### src/rtl/key_debouncer_if.sv
// ============================================================================
// key_debouncer_if : raw key inputs and debounced level/pulse outputs. Rev 1.0
// ============================================================================
`default_nettype none

interface key_debouncer_if #(
  parameter int N_KEYS = 4
);
  logic [N_KEYS-1:0] KEY;
  logic [N_KEYS-1:0] key_level;
  logic [N_KEYS-1:0] key_press;
  logic [N_KEYS-1:0] key_release;
  logic [N_KEYS-1:0] key_repeat;

  // master owns the buttons and consumes the debounced events
  modport master (
    output KEY,
    input  key_level,
    input  key_press,
    input  key_release,
    input  key_repeat
  );

  modport slave (
    input  KEY,
    output key_level,
    output key_press,
    output key_release,
    output key_repeat
  );
endinterface

`default_nettype wire

### src/rtl/key_debouncer.sv
// ============================================================================
// key_debouncer : per-key sync, debounce, press/release/auto-repeat. Rev 1.0
// ============================================================================
`default_nettype none

module key_debouncer #(
  parameter int N_KEYS          = 4,
  parameter int DEBOUNCE_CYCLES = 1_000_000,
  parameter int REPEAT_DELAY    = 25_000_000,
  parameter int REPEAT_PERIOD   = 5_000_000
) (
  input  wire logic          CLOCK_50,
  input  wire logic          reset,
  key_debouncer_if.slave     bus
);

  localparam int c_DW   = $clog2(DEBOUNCE_CYCLES);
  localparam int c_RMAX = (REPEAT_DELAY > REPEAT_PERIOD) ? REPEAT_DELAY : REPEAT_PERIOD;
  localparam int c_TW   = $clog2(c_RMAX);

  localparam logic [c_DW-1:0] c_DEB_LAST    = c_DW'(DEBOUNCE_CYCLES - 1);
  localparam logic [c_TW-1:0] c_DELAY_LAST  = c_TW'(REPEAT_DELAY - 1);
  localparam logic [c_TW-1:0] c_PERIOD_LAST = c_TW'(REPEAT_PERIOD - 1);

  localparam logic [1:0] ST_IDLE   = 2'd0;
  localparam logic [1:0] ST_HOLD   = 2'd1;
  localparam logic [1:0] ST_REPEAT = 2'd2;

  for (genvar i = 0; i < N_KEYS; i++) begin : g_key
    logic [1:0]      r_sync;
    logic [c_DW-1:0] r_cnt;
    logic            r_level;
    logic            r_press;
    logic            r_release;
    logic            r_repeat;
    logic [1:0]      r_state;
    logic [c_TW-1:0] r_timer;

    logic            w_disagree;
    logic            w_settle;
    logic            w_press_evt;
    logic            w_release_evt;
    logic [1:0]      w_state_nxt;
    logic [c_TW-1:0] w_timer_nxt;
    logic            w_repeat_nxt;

    assign w_disagree    = r_sync[1] != r_level;
    assign w_settle      = w_disagree && (r_cnt == c_DEB_LAST);
    assign w_press_evt   = w_settle && r_sync[1];
    assign w_release_evt = w_settle && !r_sync[1];

    always_ff @(posedge CLOCK_50) begin
      if (reset) begin
        r_sync    <= 2'b00;
        r_cnt     <= '0;
        r_level   <= 1'b0;
        r_press   <= 1'b0;
        r_release <= 1'b0;
      end else begin
        r_sync <= {r_sync[0], ~bus.KEY[i]};
        if (!w_disagree || w_settle) begin
          r_cnt <= '0;
        end else begin
          r_cnt <= r_cnt + c_DW'(1);
        end
        if (w_settle) begin
          r_level <= r_sync[1];
        end
        r_press   <= w_press_evt;
        r_release <= w_release_evt;
      end
    end

    // The FSM follows the debounce events rather than the registered pulses,
    // so the registered repeat lands exactly REPEAT_DELAY after key_press.
    always_ff @(posedge CLOCK_50) begin
      if (reset) begin
        r_state  <= ST_IDLE;
        r_timer  <= '0;
        r_repeat <= 1'b0;
      end else begin
        r_state  <= w_state_nxt;
        r_timer  <= w_timer_nxt;
        r_repeat <= w_repeat_nxt;
      end
    end

    always_comb begin
      w_state_nxt = r_state;
      w_timer_nxt = r_timer;
      case (r_state)
        ST_IDLE: begin
          if (w_press_evt) begin
            w_state_nxt = ST_HOLD;
            w_timer_nxt = '0;
          end
        end
        ST_HOLD: begin
          if (w_release_evt) begin
            w_state_nxt = ST_IDLE;
            w_timer_nxt = '0;
          end else if (r_timer == c_DELAY_LAST) begin
            w_state_nxt = ST_REPEAT;
            w_timer_nxt = '0;
          end else begin
            w_timer_nxt = r_timer + c_TW'(1);
          end
        end
        ST_REPEAT: begin
          if (w_release_evt) begin
            w_state_nxt = ST_IDLE;
            w_timer_nxt = '0;
          end else if (r_timer == c_PERIOD_LAST) begin
            w_timer_nxt = '0;
          end else begin
            w_timer_nxt = r_timer + c_TW'(1);
          end
        end
        default: begin
          w_state_nxt = ST_IDLE;
          w_timer_nxt = '0;
        end
      endcase
    end

    // A repeat falling due on the release edge is dropped.
    always_comb begin
      w_repeat_nxt = 1'b0;
      if (!w_release_evt) begin
        if (r_state == ST_HOLD && r_timer == c_DELAY_LAST) begin
          w_repeat_nxt = 1'b1;
        end else if (r_state == ST_REPEAT && r_timer == c_PERIOD_LAST) begin
          w_repeat_nxt = 1'b1;
        end
      end
    end

    assign bus.key_level[i]   = r_level;
    assign bus.key_press[i]   = r_press;
    assign bus.key_release[i] = r_release;
    assign bus.key_repeat[i]  = r_repeat;
  end

endmodule

`default_nettype wire

### src/flat_wrapper.sv
// flat-port wrapper written by rule: the top's interface ports become plain ports
module key_debouncer_flat 
#(
  parameter int N_KEYS          = 4,
  parameter int DEBOUNCE_CYCLES = 1_000_000,
  parameter int REPEAT_DELAY    = 25_000_000,
  parameter int REPEAT_PERIOD   = 5_000_000
)
  (CLOCK_50, reset, bus_KEY, bus_key_level, bus_key_press, bus_key_release, bus_key_repeat);
  key_debouncer_if #(.N_KEYS(N_KEYS)) bus_i ();
  input  wire logic CLOCK_50;
  input  wire logic reset;
  input wire logic [$bits(bus_i.KEY)-1:0] bus_KEY;
  output wire logic [$bits(bus_i.key_level)-1:0] bus_key_level;
  output wire logic [$bits(bus_i.key_press)-1:0] bus_key_press;
  output wire logic [$bits(bus_i.key_release)-1:0] bus_key_release;
  output wire logic [$bits(bus_i.key_repeat)-1:0] bus_key_repeat;
  assign bus_i.KEY = bus_KEY;
  assign bus_key_level = bus_i.key_level;
  assign bus_key_press = bus_i.key_press;
  assign bus_key_release = bus_i.key_release;
  assign bus_key_repeat = bus_i.key_repeat;
  key_debouncer #(.N_KEYS(N_KEYS), .DEBOUNCE_CYCLES(DEBOUNCE_CYCLES), .REPEAT_DELAY(REPEAT_DELAY), .REPEAT_PERIOD(REPEAT_PERIOD)) u_core (.CLOCK_50(CLOCK_50), .reset(reset), .bus(bus_i));
endmodule
### config.mk
export PLATFORM = asap7
export DESIGN_NAME = key_debouncer_flat
export DESIGN_NICKNAME = d
export VERILOG_FILES = /design/src/rtl/key_debouncer_if.sv /design/src/rtl/key_debouncer.sv /design/src/flat_wrapper.sv
export SDC_FILE = /design/constraint.sdc
export NUM_CORES = 1
export LEC_CHECK = 0
export BUFFER_PORTS_ARGS = -buffer_cell BUFx2_ASAP7_75t_R
export CAP_MARGIN = 10
export CELL_PAD_IN_SITES_DETAIL_PLACEMENT = 2
export CELL_PAD_IN_SITES_GLOBAL_PLACEMENT = 2
export CORE_ASPECT_RATIO = 1.4
export CORE_MARGIN = 1.5
export CORE_UTILIZATION = 40
export CORNER = TC
export DETAILED_ROUTE_END_ITERATION = 8
export GPL_TIMING_DRIVEN = 0
export PLACE_DENSITY_LB_ADDON = 0.05
export SLEW_MARGIN = 5
export SYNTH_ARGS = -nofsm -noshare
export SYNTH_HDL_FRONTEND = slang
export SYNTH_SLANG_ARGS = --single-unit
### constraint.sdc
# times in ps, capacitances in fF
create_clock -name CLOCK_50 -period 530 [get_ports CLOCK_50]
set_clock_uncertainty 15 [all_clocks]
set_input_delay 79.5 -clock CLOCK_50 [delete_from_list [all_inputs] [get_ports CLOCK_50]]
set_output_delay 79.5 -clock CLOCK_50 [all_outputs]
set_load 2 [all_outputs]
Word-level counts from Yosys, hierarchy flattened
Index checks and enable logic that the tools add are counted.
{"block": "totals", "wordCells": 180, "input_bits": 6, "regBits": 212, "output_inout_bits": 16}
{"block": "op_classes", "muxes": 52, "n_eq_ne": 36, "n_addsub": 8, "reduce_logical": 48, "n_bitwise": 4}
{"operator": "$mux W25", "n": 20}
{"operator": "$pmux W25 S3", "n": 4}
{"operator": "$add A25 B1 Y25 const B", "n": 4}
{"operator": "$eq A25 B23 Y1 const B", "n": 4}
{"operator": "$eq A25 B25 Y1 const B", "n": 4}
{"operator": "$add A20 B1 Y20 const B", "n": 4}
{"operator": "$eq A20 B20 Y1 const B", "n": 4}
{"operator": "$mux W2", "n": 16}
{"operator": "$pmux W2 S3", "n": 4}
{"operator": "$logic_and A1 B1 Y1", "n": 20}
{"operator": "$ne A2 B1 Y1 const B", "n": 8}
{"operator": "$reduce_or A2 Y1", "n": 8}
{"operator": "$reduce_and A3 Y1", "n": 4}
{"operator": "$ne A3 B1 Y1 const B", "n": 3}
{"operator": "$eq A2 B1 Y1 const B", "n": 4}
{"operator": "$eq A2 B2 Y1 const B", "n": 4}
{"operator": "$logic_not A1 Y1", "n": 8}
{"operator": "$logic_not A2 Y1", "n": 4}
{"operator": "$mux W1", "n": 8}
{"operator": "$logic_or A1 B1 Y1", "n": 4}
{"operator": "$ne A1 B1 Y1", "n": 4}
{"operator": "$not A1 Y1", "n": 4}
{"operator": "$ne A3 B2 Y1 const B", "n": 1}

Depth between registers and ports, before layout
Gate-level depths: netlist of the first run.
{"block": "logic_depth", "ltp_word": 5, "depth_mapped": 10, "depth_no_buf": 6}

Worst setup path before layout of the first run
No wires, ideal clock.
{"block": "synth_path", "path_kind": "register to register", "start": "register u_core.g_key[3].r_cnt[0]", "end": "register u_core.g_key[3].r_cnt[19]", "setup_time_ps": 17.3, "path_stages_with_launch": 8, "required_ps": 497.7, "synth_period_minus_slack_ps": 393.1, "t_arrival_ps": 360.8, "setup_slack_ps": 136.9, "cell_sequence": "DFFHQNx1 -> OR5x1 -> BUFx3 -> OR5x1 -> OR5x1 -> OR5x1 -> XOR2x2 -> AND2x2"}
{"block": "synth_between", "elab_chain_cells": 4, "word_cells_on_any_way": 5, "cone_classes": "add/sub: 1; eq/ne: 1; reduce/logical: 3"}
{"item": "start, declared", "line": "key_debouncer.sv:31", "source": "logic [c_DW-1:0] r_cnt;"}
{"item": "start signal, assigned", "line": "key_debouncer.sv:64", "source": "r_cnt <= r_cnt + c_DW'(1);"}
{"item": "parallel branches: the longest is 4 deep, another holds $add A20 B1 Y20"}
Several ways; the timed one is not identified.
A chain may end at the register's enable or synchronous reset.

Worst setup path after layout of the first run
{"block": "layout_path", "start": "register u_core.g_key[0].r_cnt[0]", "end": "register u_core.g_key[0].r_timer[17]"}
{"block": "layout_between", "elab_chain_cells": 5, "word_cells_on_any_way": 8, "cone_classes": "eq/ne: 2; mux: 3; reduce/logical: 3"}
{"item": "start, declared", "line": "key_debouncer.sv:31"}
{"item": "start signal, assigned", "line": "key_debouncer.sv:64"}
{"item": "$eq A20 B20 Y1 (*)", "line": "key_debouncer.sv:48", "source": "assign w_settle = w_disagree && (r_cnt == c_DEB_LAST);"}
{"item": "$logic_and A1 B1 Y1 (*)", "line": "key_debouncer.sv:48"}
{"item": "$logic_and A1 B1 Y1", "line": "key_debouncer.sv:50", "source": "assign w_release_evt = w_settle && !r_sync[1];"}
{"item": "$mux W25 (on tied branches)", "line": "key_debouncer.sv:110, key_debouncer.sv:99"}
{"item": "$pmux W25 S3", "line": "key_debouncer.sv:91", "source": "case (r_state)"}
{"item": "end signal, assigned", "line": "key_debouncer.sv:83", "source": "r_timer <= w_timer_nxt;"}
{"item": "end, declared", "line": "key_debouncer.sv:37", "source": "logic [c_TW-1:0] r_timer;"}
Every way passes the cells marked *; elsewhere a longest branch is shown, timed or not.

==> metrics.yaml, run 1 <==
die_w_um: 19.54
hold_violations: 0
io_buffers: 21
worstSetupStartpointType: "flop"
relSlewSlack: 0.7201
p_leak_nw: 153.9
grt_max_degree: 24
vias: 10120
ctsHtreeMaxLevel: 1
ys.flop_type: "DFFHQNx1"
place_congestion: 0.5444
synth_area_leaders: "DFFHQNx1 (40%), AND3x1 (6.4%), NAND2x1 (5.5%)"
m2_usage: 0.1565
maxCapViolCount: 0
yosysWarnings: 1
grt_overflow: 0
grt_pass1_vias: 10060
ys_ff_latch: 212
ioPinCount: 22
synthArstFlopShare: 0
crit_fanout: 10
use_m3: 0.1643
pwr-share-clk: 0.435
seqPwrFrac: 0.539
busiest_layer: "M3"
syn_inst: 1170
power_density_mw_per_mm2: 5350
synth.yosys.seq_area_share: 0.4035
die_height_um: 26.16
max_freq_mhz: 2424
path_clk_slew_ps: 19
syn_area_per_cell_um2: 0.1309
vdd_drop_max_v: 0.004861
syn_area_um2: 153.2
hold_path_class: "primary input to flop"
cts_tree: "built"
worstMarginPinSlew_ps: 89.58
synth_common_cells: "DFFHQNx1 (212), AND3x1 (112), NAND2x1 (96), INVx1 (95), OR3x1 (72)"
switchingPower_uw: 193.0
num_antenna_cells: 0
synth_nets: 1176
fin_crit_sh: 0.7784
fin_crit_ps: 412.6
synth.most_common_cell: "DFFHQNx1"
area_delta_synth_final_pct: 8.185
rsz0062_at_grt: "no"
route.detailed.drc: 0
cp.required_ps: 581
fp-row-count: 85
sw_frac_of_total: 0.2177
dieArea_um2: 511.0
setup_viol: 0
drt-pass1-iter-count: 4
drt-vias-per-instance: 7.283
initial_core_util: 0.4040
path_class: "flop to flop"
numCtsBuffers: 14
grt_first_pass_wirelength_um: 4931
grtUsagem4: 0.009894
ctsResizeCount: 0
cts_buffer_depth: 3
tns_ps: 0
initialDrtViolationCount: 229
combPwrFrac: 0.026
clock_latency_ps: 83
wirelength_um: 3043
cts_sinks: 212
intPower_uw: 693.4
fill_cells: 2350
yosys.area.top_type_share: 0.4035
ant_nets: 0
maxSlewViolCount: 0
yosysTopAreaCell: "DFFHQNx1"
post-cts-setup-buffers: 0
postCtsHoldBufs: 4
track_usage: 0.07164
wire_per_inst_um: 2.191
place_hpwl_um: 2252
coreArea_um2: 379.2
layout-drive-gt1-share: 0.2773
final_nets: 1217
fin_util: 0.4370
status: "completed"
setup.worst_path.end_class: "flop"
arrival_ps: 464
root_buffer: "BUFx8"
ys_types: 32
-- per-stage QoR --
step           hold WS (ps)  setup slack (ps)  std cells  power [mW]  instance area (um2)
2_1_floorplan         33.86             136.9       1170      0.5119                153.2
3_5_place_dp          34.90             119.1       1361      0.5176                159.7
3_3_place_gp          34.38             119.1       1361      0.5175                159.7
4_1_cts               4.441             118.2       1389      0.8956                165.7
5_1_grt               2.764             105.3       1389      0.9076                165.7
6_report              7.313             117.5       1389      0.8866                165.7
-- power groups by stage --
stage / Clock, mW / Combinational (mW) / Sequential (mW)
global route: 0.406 / 0.0249 / 0.477
CTS: 0.393 / 0.0238 / 0.479
floorplan: 0 / 0.0178 / 0.494
detailed placement: 0 / 0.0232 / 0.494
global placement: 0 / 0.0232 / 0.494
finish: 0.385 / 0.0232 / 0.478
-- sequential cells by signal (all words and copies together), names as in the netlist --
| signal | count |
|---|---|
| u_core.g_key.r_sync | 8 |
| u_core.g_key.r_release | 4 |
| u_core.g_key.r_cnt | 80 |
| u_core.g_key.r_level | 4 |
| u_core.g_key.r_timer | 100 |
| u_core.g_key.r_press | 4 |
| u_core.g_key.r_state | 8 |
| u_core.g_key.r_repeat | 4 |
-- cell usage in the layout, fill, tap and decap left out, types with 2 or more instances in the layout --
cell type | netlist | final
BUFx2 | 55 | 82
AO21x1 | 26 | 26
XOR2x2 | 21 | 21
AND2x2 | 57 | 57
INVx1 | 95 | 95
BUFx10 | 0 | 2
OR5x1 | 40 | 40
DFFHQNx1 | 212 | 212
AND5x1 | 7 | 7
BUFx16f | 0 | 12
AOI21x1 | 11 | 11
BUFx8 | 0 | 3
AND3x1 | 112 | 112
BUFx3 | 4 | 4
XNOR2x2 | 20 | 20
AO211x2 | 2 | 2
AO32x1 | 2 | 2
AOI211x1 | 3 | 3
AO31x2 | 4 | 4
OA21x2 | 19 | 19
OAI21x1 | 68 | 68
NOR2x1 | 44 | 44
NOR3x1 | 9 | 9
OA31x2 | 7 | 7
OR4x1 | 45 | 45
NAND3x1 | 2 | 2
OR3x1 | 72 | 72
OR2x2 | 53 | 53
NAND2x1 | 96 | 96
AND4x1 | 35 | 35
BUFx4f | 1 | 4
OA211x2 | 45 | 45
-- final cells by class --
cell class                      instances  area, um2  share of cell area
Clock inverter                          2     0.4811            0.002903
Clock buffer                           22      5.278             0.03185
Buffer                                 61      4.622             0.02789
Inverter                               95      4.155             0.02507
Multi-Input combinational cell        802      82.60              0.4984
Sequential cell                       212      61.82              0.3730
Timing Repair Buffer                   25      1.823             0.01100
Tap cell                              170      4.957             0.02991
-- kinds of logic after synthesis --
kind of cell	share of synthesized area
DFF	0.4035
AOI/OAI and AO/OA	0.1478
xor gates and xnor gates	0.04292
buffers and inverters	0.05730
and+or+nand+nor	0.3484
-- worst max-delay path, stage by stage, from the launching register on --
cell and delay (ps):
DFFHQNx1 69, OR5x1 62, OR2x2 40, OR4x1 36, BUFx2 31, AO21x1 26
BUFx2 32, BUFx3 36, OAI21x1 17, AND3x1 26
-- routing by layer --
layer	wire length (um)	up-vias
M7	0	-
M5	43	0
M3	1638	159
M2	1278	5737
M6	0	0
M4	83	26
M1	-	4194
-- path summary, 6_finish.rpt --
kind                                             start                                       end  slack, ps  depth (start not counted)
hold reg to reg   u_core.g_key[0].r_sync[0]$_SDFF_PP0_      u_core.g_key[0].r_sync[1]$_SDFF_PP0_         30                          1
setup / recovery   u_core.g_key[0].r_cnt[0]$_SDFF_PP0_  u_core.g_key[0].r_timer[17]$_SDFFE_PP0P_        117                          9
setup reg to reg   u_core.g_key[0].r_cnt[0]$_SDFF_PP0_  u_core.g_key[0].r_timer[17]$_SDFFE_PP0P_        117                          9
hold / removal                              bus_KEY[2]      u_core.g_key[2].r_sync[0]$_SDFF_PP0_          7                          3
No activity file was read; power rests on OpenSTA's default activity.
==> run 2, diff against run 1 <==
- CORE_UTILIZATION: 40 -> 38
- clock period: 530 -> 360 ps (I/O delays scaled with it)
==> metrics.yaml, run 2 (synthesis results as in run 1) <==
fin_crit_ps: 366.5  # -46.01 ps
clock_latency_ps: 82  # about the same
setup.worst_path.end_class: "flop"
r2r_cells: 9  # unchanged
place_congestion: 0.5313  # -2.4%
r2r-start: "u_core.g_key[1].r_cnt[3]$_SDFF_PP0_"
wirelength_um: 3205  # +5.3%
ioPinCount: 22  # unchanged
hold_path_depth: 3  # unchanged
grt_overflow: 0  # unchanged
rr_endpoint: "u_core.g_key[1].r_timer[16]$_SDFFE_PP0P_"
max_freq_mhz: 2728  # +13%
setup_viol: 15  # +15
rsz0062_at_grt: "yes"
crit_fanout: 8  # -2
top_register: "u_core.g_key.r_timer"
final_cell_mix: "DFFHQNx1 (211), AND3x1 (109), INVx1 (95), NAND2x1 (95), BUFx2 (76)"
num_antenna_cells: 0  # unchanged
cts_sinks: 212  # unchanged
rrSetupSlack_ps: -7  # -124 ps
layout-drive-gt1-share: 0.3256  # +0.04830
route.detailed.drc: 0  # unchanged
grt_pass1_vias: 10560  # +5.0%
die_height_um: 26.76  # +2.3%
dpl_cell_area_um2: 160.4  # +0.47%
die_w_um: 19.97  # +2.2%
grt_max_degree: 23  # -4.2%
root_buffer: "BUFx8"
fill_cells: 2496  # +6.2%
ctsHtreeMaxLevel: 1  # unchanged
initial_core_util: 0.3846  # -0.01934
area_delta_synth_final_pct: 12.83
cts_buffer_depth: 3  # unchanged
multi_input_area_um2: 83.22  # +0.76%
hold_violations: 0  # unchanged
vias: 10440  # +3.2%
drt-pass1-iter-count: 4  # unchanged
hold_path_class: "primary input to flop"
status: "finished with violations"
fin_cells: 1464  # +5.4%
fin_util: 0.4340  # -0.003061
worstSetupStartpointType: "flop"
grt_first_pass_wirelength_um: 5174  # +4.9%
ant_nets: 0  # unchanged
io_buffers: 21  # unchanged
violations: "negative setup slack"
min_from: "reset"
maxSlewViolCount: 0  # unchanged
dieArea_um2: 534.3  # +4.6%
relSlewSlack: 0.7594  # +0.03936
largest_reg_flops: 100  # unchanged
vdd_drop_max_v: 0.003138  # -35%
path_clk_slew_ps: 17  # about the same
arrival_ps: 419  # -45 ps
top_regs: "u_core.g_key.r_timer (100), u_core.g_key.r_cnt (80)"
p_leak_nw: 172.0  # +12%
wire_per_inst_um: 2.189  # about the same
setup_ws_ps: -6.541  # -124.0 ps
final_common_cell: "DFFHQNx1"
seq_area_um2: 61.83  # about the same
track_usage: 0.07171  # about the same
maxCapViolCount: 0  # unchanged
worstMarginPinSlew_ps: 76.99  # -12.60 ps
place_hpwl_um: 2275  # +1.0%
drt-vias-per-instance: 7.133  # -2.1%
place_inst: 1365  # +0.29%
power_density_mw_per_mm2: 7083  # +32%
place_ws_ps: -47.98  # -167.1 ps
numCtsBuffers: 13  # -1
coreArea_um2: 398.3  # +5.0%
cts_tree: "built"
cp.required_ps: 412  # -169 ps
fin_crit_sh: 1.018  # +0.2398
final_nets: 1293  # +6.2%
fp-row-count: 87  # +2.4%
path_class: "flop to flop"
initialDrtViolationCount: 156  # -32%
final_area_um2: 172.8  # +4.3%
whs_endpoint: "u_core.g_key[2].r_state[1]$_SDFFE_PP0P_"
[run 2: through the flow]
stage	TNS [ps]	power, mW	hold WS [ps]
3_3_place_gp	-1891	0.7625	34.16
5_1_grt	-218.9	1.254	0.9081
2_1_floorplan	-166.7	0.7538	33.86
6_report	-70.40	1.224	3.570
4_1_cts	-168.9	1.236	2.526
3_5_place_dp	-1973	0.7624	34.51
[run 2: timing repair]
action	CTS	global route
resized for setup	19	7
setup buffers	47	23
hold buffers	12	0
pin swaps	26	12
setup endpoints to repair	108	62
hold endpoints to repair	4	0
gates cloned	1	0
[run 2: worst max-delay path by stage]
| stage | startpoint | end | slack (ps) |
|---|---|---|---|
| 6_report | u_core.g_key[1].r_cnt[3]$_SDFF_PP0_ | u_core.g_key[1].r_timer[16]$_SDFFE_PP0P_ | -7 |
| 5_1_grt | u_core.g_key[1].r_cnt[3]$_SDFF_PP0_ | u_core.g_key[1].r_timer[15]$_SDFFE_PP0P_ | -15 |
| 4_1_cts | u_core.g_key[1].r_cnt[1]$_SDFF_PP0_ | u_core.g_key[1].r_timer[19]$_SDFFE_PP0P_ | -15 |
| 3_5_place_dp | u_core.g_key[1].r_cnt[0]$_SDFF_PP0_ | u_core.g_key[1].r_timer[19]$_SDFFE_PP0P_ | -48 |
| 3_3_place_gp | u_core.g_key[1].r_cnt[0]$_SDFF_PP0_ | u_core.g_key[1].r_timer[19]$_SDFFE_PP0P_ | -48 |
| 2_1_floorplan | u_core.g_key[3].r_cnt[0]$_SDFF_PP0_ | u_core.g_key[3].r_cnt[19]$_SDFF_PP0_ | -24 |
[run 2: area by class of cell]
class                      count  share of cell area
clock buffer                  18             0.02472
multi-input combinational    802              0.4815
inverter                      95             0.02404
tap                          174             0.02935
timing repair buffer         104             0.05162
sequential                   212              0.3577
buffer                        59             0.03104
[run 2: worst max-delay path, cell delays in order (launching register included)]
cell and delay (ps):
DFFHQNx1 57, OR5x1 66, OR2x6 35, OR5x1 48, BUFx6f 24, AO21x1 23, BUFx6f 23, BUFx6f 20
OAI21x1 11, OA211x2 28
[run 2: report_power, final]
| group | leakage, nW | total [mW] | switching [mW] | internal [mW] |
|---|---|---|---|---|
| logic | 119 | 0.0396 | 0.0234 | 0.0161 |
| clock network | 6.48 | 0.482 | 0.237 | 0.245 |
| registers | 46.5 | 0.703 | 0.00179 | 0.701 |
| total | 172 | 1.22 | 0.263 | 0.962 |
[run 2: routing by layer]
metal / vias up / wire length [um] / GRT usage
M2: 5878 / 1305 / 0.1517
M7: - / 0 / 0
M3: 184 / 1758 / 0.1688
M4: 40 / 94 / 0.01026
M1: 4341 / - / -
M5: 0 / 47 / 0.01149
M6: 0 / 0 / 0
==> run 3, diff against run 2 <==
- ABC_AREA: unset -> 1
==> metrics.yaml, run 3 <==
place_inst: 1826  # +34%
layout-drive-gt1-share: 0.2170  # -0.1086
synth.most_common_cell: "NOR2x1"
cp.required_ps: 414  # +2 ps
hold_violations: 0  # unchanged
fp-row-count: 98  # +13%
arrival_ps: 398  # -21 ps
power_density_mw_per_mm2: 6298  # -11%
track_usage: 0.07501  # +0.003297
setup_viol: 0  # -15
numCtsBuffers: 14  # +1
syn_area_per_cell_um2: 0.1206  # -7.9%
drt-pass1-iter-count: 3  # -1
ys_types: 41  # +28%
whs_endpoint: "u_core.g_key[2].r_timer[3]$_SDFFE_PP0P_"
grt_first_pass_wirelength_um: 6450  # +25%
ys_ff_latch: 212  # unchanged
wire_per_inst_um: 2.165  # -1.1%
r2r_cells: 10  # +1
root_buffer: "BUFx8"
power_mw: 1.327  # +8.4%
fin_cells: 1887  # +29%
ys.flop_type: "DFFHQNx1"
path_clk_slew_ps: 16  # about the same
final_cell_mix: "NOR2x1 (274), DFFHQNx1 (211), INVx1 (206), NAND2x1 (201), AND3x1 (114)"
die_height_um: 29.75  # +11%
vias: 12260  # +17%
yosysWarnings: 1  # unchanged
grt_overflow: 0  # unchanged
synth.yosys.seq_area_share: 0.3183  # -0.08527
coreArea_um2: 504.4  # +27%
vdd_drop_max_v: 0.002898  # -7.7%
wirelength_um: 4086  # +27%
p_leak_nw: 191.1  # +11%
relSlewSlack: 0.7140  # -0.04538
rrSetupSlack_ps: 16  # +23 ps
top_regs: "u_core.g_key.r_timer (100), u_core.g_key.r_cnt (80)"
num_antenna_cells: 0  # unchanged
io_buffers: 20  # -4.8%
place_congestion: 0.5710  # +7.5%
cts_buffer_depth: 3  # unchanged
maxSlewViolCount: 0  # unchanged
final_common_cell: "NOR2x1"
worstMarginPinSlew_ps: 91.51  # +14.52 ps
syn_area_um2: 194.2  # +27%
hold_path_class: "primary input to flop"
cts_tree: "built"
largest_reg_flops: 100  # unchanged
min_from: "reset"
max_freq_mhz: 2909  # +6.6%
yosys.area.top_type_share: 0.3183  # -0.08527
ioPinCount: 22  # unchanged
r2r-start: "u_core.g_key[0].r_cnt[3]$_SDFF_PP0_"
status: "completed"
ant_nets: 0  # unchanged
initial_core_util: 0.3851  # +0.0004773
grt_max_degree: 23  # unchanged
hold_path_depth: 3  # unchanged
worstSetupStartpointType: "flop"
fin_crit_sh: 0.9550  # -0.06314
die_w_um: 22.11  # +11%
cpPeakStageDelay_ps: 63  # -2 ps
path_class: "flop to flop"
grt_pass1_vias: 12620  # +19%
yosysTopAreaCell: "DFFHQNx1"
synth_nets: 1616  # +37%
synthArstFlopShare: 0  # unchanged
clock_latency_ps: 84  # +2 ps
fill_cells: 3223  # +29%
ctsHtreeMaxLevel: 1  # unchanged
rr_endpoint: "u_core.g_key[0].r_timer[11]$_SDFFE_PP0P_"
initialDrtViolationCount: 149  # -4.5%
crit_fanout: 10  # +2
route.detailed.drc: 0  # unchanged
synth_area_leaders: "DFFHQNx1 (32%), NOR2x1 (12%), NAND2x1 (9.1%)"
final_nets: 1692  # +31%
drt-vias-per-instance: 6.498  # -8.9%
cts_sinks: 212  # unchanged
setup.worst_path.end_class: "flop"
maxCapViolCount: 0  # unchanged
area_delta_synth_final_pct: 8.444
dieArea_um2: 657.7  # +23%
syn_inst: 1610  # +38%
slowest_stage: "DFFHQNx1"
top_register: "u_core.g_key.r_timer"
path_cells: "NOR2x1, NAND2x2, NOR2x2, NAND2x2, NOR2x2, NAND2x2, OAI21x1, BUFx6f, AO21x2, NOR2x2"
synth_common_cells: "NOR2x1 (274), DFFHQNx1 (212), INVx1 (207), NAND2x1 (201), AND3x1 (114)"
place_hpwl_um: 3198  # +41%
fin_crit_ps: 343.8  # -22.73 ps
run 3: cell types whose count changed after synthesis, sizes merged, moves of 11 or more:
cell   before  now
AOI21      11   62
NOR2       44  301
OR5        40    1
XOR2       21   51
AND4       35   24
OR3        72   19
NAND3       2   45
OR4        45   11
AND2       57   78
INV        95  215
OA211      45    4
NOR3        9   40
OR2        53    9
NAND2      96  213
run 3: layer usage:
layer  vias up  track usage  wire (um)
M1        5237            -          -
M2        6846       0.1494       1544
M3         143       0.1860       2380
M4          35     0.009172        104
M5           0      0.01114         57
M6           0            0          0
M7           -            0          0
run 3: area by class of cell:
| cell class | instances | area (um2) | area share |
|---|---|---|---|
| well taps | 196 | 5.715 | 0.02713 |
| clock inverters | 1 | 0.07290 | 0.0003461 |
| repair buffers | 60 | 4.957 | 0.02353 |
| clock buffers | 20 | 5.409 | 0.02568 |
| inverters | 215 | 9.550 | 0.04534 |
| plain buffers | 53 | 4.374 | 0.02077 |
| multi-input cells | 1130 | 118.7 | 0.5636 |
| flip-flops and latches | 212 | 61.83 | 0.2936 |
run 3: worst max-delay path, delay by kind of cell (launching register included):
family	cells	cell delay, ps
simple gates	7	143
buf+inv	1	32
compound gates	2	67
flops	1	63
run 3: how the worst max path moves through the flow:
stage,cells after the start,slack [ps],to,start
2_1_floorplan,10,30,u_core.g_key[0].r_timer[11]$_SDFFE_PP0P_,u_core.g_key[0].r_cnt[0]$_SDFF_PP0_
3_3_place_gp,10,-0.2,u_core.g_key[0].r_timer[6]$_SDFFE_PP0P_,u_core.g_key[0].r_cnt[0]$_SDFF_PP0_
3_5_place_dp,10,-2,u_core.g_key[0].r_timer[6]$_SDFFE_PP0P_,u_core.g_key[0].r_cnt[0]$_SDFF_PP0_
4_1_cts,9,1,u_core.g_key[1].r_timer[2]$_SDFFE_PP0P_,u_core.g_key[1].r_cnt[0]$_SDFF_PP0_
5_1_grt,11,-2,u_core.g_key[0].r_timer[17]$_SDFFE_PP0P_,u_core.g_key[0].r_cnt[3]$_SDFF_PP0_
6_report,10,16,u_core.g_key[0].r_timer[11]$_SDFFE_PP0P_,u_core.g_key[0].r_cnt[3]$_SDFF_PP0_
run 3: cells by family after synthesis:
logic type / share of synthesized area
AND/OR/NAND/NOR: 0.4416
buffers and inverters: 0.07124
flip-flops: 0.3183
AO/OA/AOI/OAI: 0.1160
XOR/XNOR: 0.05292
run 3: stage by stage:
stage	util	hold WS [ps]	area, um2	setup TNS [ps]	setup WS [ps]
global placement	0.3993	34.33	201.4	-0.1889	-0.1889
global route	0.4176	9.042	210.6	-9.945	-2.256
floorplan	-	33.86	194.2	0	29.58
CTS	0.4121	8.425	207.9	0	0.9569
finish	0.4176	10.03	210.6	0	16.19
detailed placement	0.3993	34.92	201.4	-4.955	-1.681
run 3: report_power, final:
part           internal (mW)  total (mW)  switching, mW  leakage (nW)
registers              0.701       0.703        0.00205          46.5
clock network          0.317       0.575          0.258          8.47
logic                 0.0157      0.0487         0.0328           136
run 3: repair_timing:
action,CTS,global route
setup buffers,1,27
pin swaps,0,8
endpoints found under the hold margin,4,0
gates resized for setup,0,7
setup endpoints to repair,5,60
hold buffers,12,0
